$ cat config.mk
export PLATFORM = ihp-sg13g2
export DESIGN_NAME = lane_mul_sequencer
export DESIGN_NICKNAME = d
export VERILOG_FILES = /design/src/rtl/lane_mul_sequencer.sv
export SDC_FILE = /design/constraint.sdc
export NUM_CORES = 2
export LEC_CHECK = 0
export BUFFER_PORTS_ARGS = -buffer_cell sg13g2_buf_2
export CAP_MARGIN = 20
export CORE_MARGIN = 20
export CORE_UTILIZATION = 56
export CTS_CLUSTER_DIAMETER = 200
export DETAILED_ROUTE_END_ITERATION = 16
export PLACE_DENSITY = 0.76
export SYNTH_ARGS = -nofsm -noshare
export SYNTH_HDL_FRONTEND = slang
export SYNTH_SLANG_ARGS = --single-unit
export TNS_END_PERCENT = 30
$ cat constraint.sdc
create_clock -name clk -period 18.7 [get_ports clk]
set_clock_uncertainty 0.1 [all_clocks]
set_input_delay 1.87 -clock clk [delete_from_list [all_inputs] [get_ports clk]]
set_output_delay 1.87 -clock clk [all_outputs]
set_load 0.03 [all_outputs]
$ cat src/rtl/lane_mul_sequencer.sv
// ---------------------------------------------------------------------------
// lane_mul_sequencer
//
// Time-multiplexed lane scaler. Holds N lanes of W bits. Every accepted input
// word is shifted into lane 0 (lane N-1 falls off the end), then a sweep walks
// the lanes 0..N-1, one per cycle, replacing each lane with lane*K through a
// single shared multiplier. When the sweep is done, lane N-1 is offered
// downstream on a valid/ready handshake.
//
// Optional feature (compile-time macro):
//   LANE_SEQ_SAT_EN  defined   -> a product >= 2^W saturates the lane to all-ones
//                    undefined -> the product wraps modulo 2^W
//
// Parameters:
//   W  lane / data width in bits
//   N  number of lanes (>= 2)
//   K  constant multiplier operand (unsigned, W bits)
//
// Ports:
//   clk        clock, all state updates on the rising edge
//   rst        asynchronous, active-high reset
//   in_data    input word
//   in_valid   input word is valid
//   in_ready   block can take an input word (only while idle)
//   out_data   lane N-1 after a completed sweep
//   out_valid  out_data is valid
//   out_ready  downstream takes out_data
//   busy       a sweep is running or a result is waiting
// ---------------------------------------------------------------------------
module lane_mul_sequencer #(
   parameter int unsigned W = 100,
   parameter int unsigned N = 10,
   parameter logic [W-1:0] K = W'(2)
) (
   input  logic         clk,
   input  logic         rst,
   input  logic [W-1:0] in_data,
   input  logic         in_valid,
   output logic         in_ready,
   output logic [W-1:0] out_data,
   output logic         out_valid,
   input  logic         out_ready,
   output logic         busy
);

   localparam int unsigned IDXW = (N > 1) ? $clog2(N) : 1;
   localparam logic [IDXW-1:0] LAST_IDX = IDXW'(N - 1);

   typedef enum logic [1:0] {
      IDLE  = 2'd0,
      SWEEP = 2'd1,
      OUT   = 2'd2
   } state_t;

   state_t          state_q, state_d;
   logic [IDXW-1:0] laneIdx_q, laneIdx_d;
   logic [W-1:0]    lanes_q [N];
   logic [W-1:0]    lanes_d [N];

   logic [W-1:0]    mulOperand;
   logic [W-1:0]    scaledLane;

   // The one shared multiplier: its operand mux picks the lane the sweep
   // counter is pointing at.
   assign mulOperand = lanes_q[laneIdx_q];

`ifdef LANE_SEQ_SAT_EN
   // Full double-width product so any overflow above bit W-1 is visible and
   // can clamp the lane to all-ones.
   logic [2*W-1:0] mulProduct;
   assign mulProduct = {{W{1'b0}}, mulOperand} * {{W{1'b0}}, K};
   assign scaledLane = (|mulProduct[2*W-1:W]) ? {W{1'b1}} : mulProduct[W-1:0];
`else
   // Wrap-around: only the low W bits of the product are kept, so a W-bit
   // product is all that is needed.
   logic [W-1:0] mulProduct;
   assign mulProduct = mulOperand * K;
   assign scaledLane = mulProduct;
`endif

   // State, sweep counter and lane storage. Reset clears everything, which
   // also throws away a sweep in progress or a result still waiting to leave.
   always_ff @(posedge clk or posedge rst) begin
      if (rst) begin
         state_q   <= IDLE;
         laneIdx_q <= '0;
         for (int i = 0; i < N; i++) begin
            lanes_q[i] <= '0;
         end
      end else begin
         state_q   <= state_d;
         laneIdx_q <= laneIdx_d;
         for (int i = 0; i < N; i++) begin
            lanes_q[i] <= lanes_d[i];
         end
      end
   end

   // Next-state logic. IDLE shifts a new word in and arms the sweep, SWEEP
   // scales one lane per cycle in ascending order, OUT holds everything
   // still until the result is taken.
   always_comb begin
      state_d   = state_q;
      laneIdx_d = laneIdx_q;
      for (int i = 0; i < N; i++) begin
         lanes_d[i] = lanes_q[i];
      end

      case (state_q)
         IDLE: begin
            if (in_valid) begin
               for (int i = 1; i < N; i++) begin
                  lanes_d[i] = lanes_q[i-1];
               end
               lanes_d[0] = in_data;
               laneIdx_d  = '0;
               state_d    = SWEEP;
            end
         end

         SWEEP: begin
            lanes_d[laneIdx_q] = scaledLane;
            if (laneIdx_q == LAST_IDX) begin
               state_d = OUT;
            end else begin
               laneIdx_d = laneIdx_q + IDXW'(1);
            end
         end

         OUT: begin
            if (out_ready) begin
               state_d = IDLE;
            end
         end

         default: begin
            state_d = IDLE;
         end
      endcase
   end

   // Handshake outputs come straight from the state, so in_ready and
   // out_valid can never be high together.
   assign in_ready  = (state_q == IDLE);
   assign out_valid = (state_q == OUT);
   assign busy      = (state_q == SWEEP) || (state_q == OUT);
   assign out_data  = lanes_q[N-1];

endmodule

# --- Word-level counts from Yosys, hierarchy flattened ---
# Index checks and enable logic that the tools add are counted.
classes:
  n_addsub: 1
  multipliers: 0
  n_div: 0
  n_lt_le_gt_ge: 2
  eq_ne: 7
  shift: 0
  mux: 15
  n_bitwise: 1
  reduce_logical: 7
op_table:
  columns: ["op", "count"]
  rows:
  - ["$pmux 1000 s2", 1]
  - ["$bwmux 1000", 1]
  - ["$mux 1000", 1]
  - ["$bmux 100 s4", 1]
  - ["$demux 100 s4", 1]
  - ["$mux 99", 2]
  - ["$mux 100", 1]
  - ["$mux 4", 2]
  - ["$pmux 4 s2", 1]
  - ["$mux 2", 3]
  - ["$ne 2x2->1 const B", 3]
  - ["$pmux 2 s3", 1]
  - ["$reduce_and 3->1", 2]
  - ["$ge 5x5->1 const B", 1]
  - ["$lt 5x1->1 const B", 1]
  - ["$not 4->5", 1]
  - ["$add 4x1->4 const B", 1]
  - ["$eq 4x4->1 const B", 1]
  - ["$eq 2x1->1 const B", 1]
  - ["$eq 2x2->1 const B", 1]
  - ["$logic_not 2->1", 1]
  - ["$ne 2x1->1 const B", 1]
  - ["$reduce_and 2->1", 1]
  - ["$reduce_bool 2->1", 1]
  - ["other kinds (2)", 2]
word_totals:
  reg_bits: 1006
  latch_bits: 0
  ramBits: 0
  romBits: 0
  input_bits: 104
  output_inout_bits: 103
  n_memories: 0

# --- Depth between registers and ports, before layout ---
depth:
  ltp_word: 7
  depth_mapped: 12

# --- Least setup slack after synthesis ---
# No wires, ideal clock.
synth_timing:
  kind: "register to output"
  startpoint: "register state_q[1]"
  endpoint: "output busy"
  t_arrival_ps: 965
  required_ps: 16730
  slack_ps: 15765
  path_stages_with_launch: 9
  n_path_buf: 6
  cell_sequence: "dfrbpq_1 buf_8 nand2b_2 buf_8 buf_16 buf_16 buf_16 buf_1 nand2_1"
synth_between:
  elab_chain_cells: 2
synth_lines:
  columns: ["item", "line_no", "text"]
  rows:
  - ["from (decl)", "55", "state_t state_q, state_d;"]
  - ["from (signal assigned)", "91", "state_q <= state_d;"]
  - ["$eq 2x1->1 / $eq 2x2->1 (equally long branches)", "146", "assign busy = (state_q == SWEEP) || (state_q == OUT);"]
  - ["$logic_or 1x1->1 (*)", "146", null]
  - ["to (decl)", "43", "output logic busy"]
# Mark *: on every way between the ends. The rest lies on a longest branch, timed or not.

==> flow_metrics.py <==
metrics = {
    "run_status": {
        "outcome": "complete, but fails checks",
        "violations": "fanout limit",
    },
    "sta": {
        "slew_viol_final": 0,
        "fin_crit_sh_pct": 23.3,
        "tightest_slew_ns": 0.613,
        "slew_headroom_pct": 75.5,
        "drv_fanout": 1,
        "setup_tns_ns": 0,
        "period_minus_slack_ns": 4.35,
        "rsz0062_at_grt": "false",
        "hold_violations": 0,
        "clock.fmax_ghz": 0.230,
        "setup_viol": 0,
    },
    "clock_tree": {
        "tritoncts": "built",
        "cts_buffer_depth": 4,
        "cts_max_level": 5,
        "cts_sinks": 1006,
        "clock_latency_ns": 0.42,
        "cts.repair.resized": 0,
        "cts_setup_buffers": 0,
        "cts.clk_slew.worst_paths_ns": 0.02,
        "cts_buffers": 175,
        "holdBufCountCts": 0,
        "cts-root-buf": "buf_16",
    },
    "synth": {
        "synthesis.instances": 6194,
        "ys_seq_area_share_pct": 46.0,
        "synth_seq_cells": 1006,
        "avgSynthCellArea_sq_um": 17.3,
        "syn_nets": 6298,
        "synth_cell_type_count": 28,
        "syn_area_sq_um": 107000,
        "synth_warnings": 1,
    },
    "worst_setup_path": {
        "max_stage_delay_ns": 0.29,
        "crit_chain": "buf_2, inv_2, buf_1, buf_1, buf_1, buf_1, buf_1, buf_1, buf_1, buf_1, buf_1, buf_1, buf_1",
        "reg2reg_slack_ns": 15.49,
        "path_common_cell": "buf_1",
        "required_ns": 18.84,
        "cp_max_fo": 8,
        "endpoint_kind": "async pin",
        "cp_slowest_cell": "buf_1",
        "cp_data_arrival_time_ns": 4.49,
        "start_kind": "input port",
        "crit_type": "input port to async pin",
    },
    "floorplanning": {
        "core_sq_um": 190000,
        "start_util_pct": 56.4,
        "fp.dieW_um": 478,
        "rows": 115,
        "pin_count": 207,
        "taps": 0,
        "dieArea_sq_um": 228000,
        "die_h_um": 478,
    },
    "placement": {
        "port_buffers": 206,
        "dp_hpwl_mm": 188,
        "dp_cells": 6681,
        "gp_congestion": 0.502,
        "placed_area_sq_um": 102000,
    },
    "global_routing": {
        "grtUsageTotal_pct": 13.5,
        "grt_remaining_overflow": 0,
        "grt_first_pass_wirelength_mm": 374,
        "antenna_found_initial": 0,
        "grt_pass1_vias": 50600,
        "grt_max_degree": 17,
    },
    "power": {
        "p_leak_nw": 5670,
        "power_density_nw_per_um2": 101,
        "peakVddDrop_mv": 4.46,
    },
    "worst_hold_path": {
        "hp-class": "flip-flop to flip-flop",
    },
    "detailed_routing": {
        "routed_wl_mm": 246,
        "first_pass_iters": 5,
        "wl_metal3_mm": 111,
        "drtIter0Drc": 3752,
        "routed-wl-metal4_mm": 16.2,
        "vias": 51095,
        "final_antenna_net_count": 0,
        "routedWlPerCell_um": 35.9,
        "wl_metal2_mm": 119,
        "drc": 0,
        "vias_per_cell": 7.45,
    },
    "finish": {
        "diodes": 0,
        "drive_above_1_share_pct": 7.54,
        "fin_cells": 6859,
        "area_growth_pct": 3.02,
        "nets": 6962,
        "final_cell_area_sq_um": 110000,
    },
    "run": {
        "cap_viol_max_count": 0,
    },
}
[stage by stage]
step	total power [mW]	util, %	hold slack, ns	setup slack (ns)
2_1_floorplan	8.85	-	0.175	8.08
3_3_place_gp	8.86	53.9	0.182	14.08
3_5_place_dp	9.02	53.9	0.187	13.94
4_1_cts	11.1	58.1	0.178	14.45
5_1_grt	11.7	58.1	0.195	14.25
6_report	11.2	58.1	0.199	14.35
[cell type report]
cell class                 count  area (sq um)
sequential                  1006         49300
inverter                     103           562
fill                        9873         79600
clock buffer                 177          8030
timing repair buffer        1333         10000
multi-input combinational   4239         42500
clock inverter                 1          7.26
[critical path, delay by kind of cell]
kind	cells	cell delay, ns
buf+inv	13	2.59
[final timing paths]
| check | startpoint | cells after the start | endpoint |
|---|---|---|---|
| setup reg to reg | laneIdx_q[1] | 14 | lanes_q[230] |
| max in group clk | in_valid | 14 | lanes_q[425] |
| hold / removal | lanes_q[699] | 2 | lanes_q[599] |
| min in group asynchronous | rst | 2 | lanes_q[847] |
| hold reg to reg | lanes_q[699] | 2 | lanes_q[599] |
| setup / recovery | rst | 13 | lanes_q[889] |
[power by group]
part / internal (mW) / switching, mW
sequential: 4.47 / 0.580
combinational: 1.47 / 2.60
clock: 1.38 / 0.683
[logic make-up after synthesis]
kind of cell	Yosys count	synth area share, %
simple gates	2343	17.4
flops	1006	46.0
mux	198	3.35
compound gates	1697	18.9
buf+inv	949	14.4
xor+xnor	1	0.0135
[flip-flops by register name, summed over array words and instances, names as in the netlist]
name and cells:
lanes_q 900, out_data 100, laneIdx_q 4, state_q 2
[layout by cell type (no fill, tap or decap), drive strengths merged, types with 2 or more instances in the layout]
master  Yosys  layout
inv       103     104
a221oi    793     793
and2        2       2
buf       846    1510
dfrbpq   1006    1006
nand2    1006    1006
nor3        9       9
nand3b     99      99
nand3     110     110
or2        11      11
o21ai     408     408
nor2      900     900
a21oi     198     198
and3       99      99
nand2b    106     106
a22oi     297     297
mux2      198     198
[cell usage after synthesis]
cell         n  area share [%]
dfrbpq_1  1006              46
nor3_2       9            0.14
mux2_1     198             3.4
and2_1       2           0.017
and3_2      99             1.2
buf_2      212             1.8
buf_16     110             4.7
a21oi_1    198             1.7
a22oi_1    297             3.0
xnor2_1      1           0.014
nor2_2      13            0.13
inv_1      103            0.52
nand3b_1    99             1.2
a221oi_1   793              11
or2_2        7           0.071
nand2b_2     3           0.041
or2_1        4           0.034
buf_8      214             4.7
buf_4       88             1.2
buf_1      222             1.5
nand3_1    110            0.93
nand2_1   1005             6.8
nand2_2      1           0.010
nor2_1     887             6.0
nor2b_1      1          0.0085
o21ai_1    408             3.5
nand2b_1   103            0.87
a21o_1       1           0.012
[metal layers]
metal,vias up,GRT usage (%),part of all wire (%)
Metal2,24306,32.5,48
Metal1,24279,-,-
Metal4,38,0.702,6.6
Metal5,-,0,0.11
Metal3,2472,21.8,45
Power figures use the tool's default switching activity.
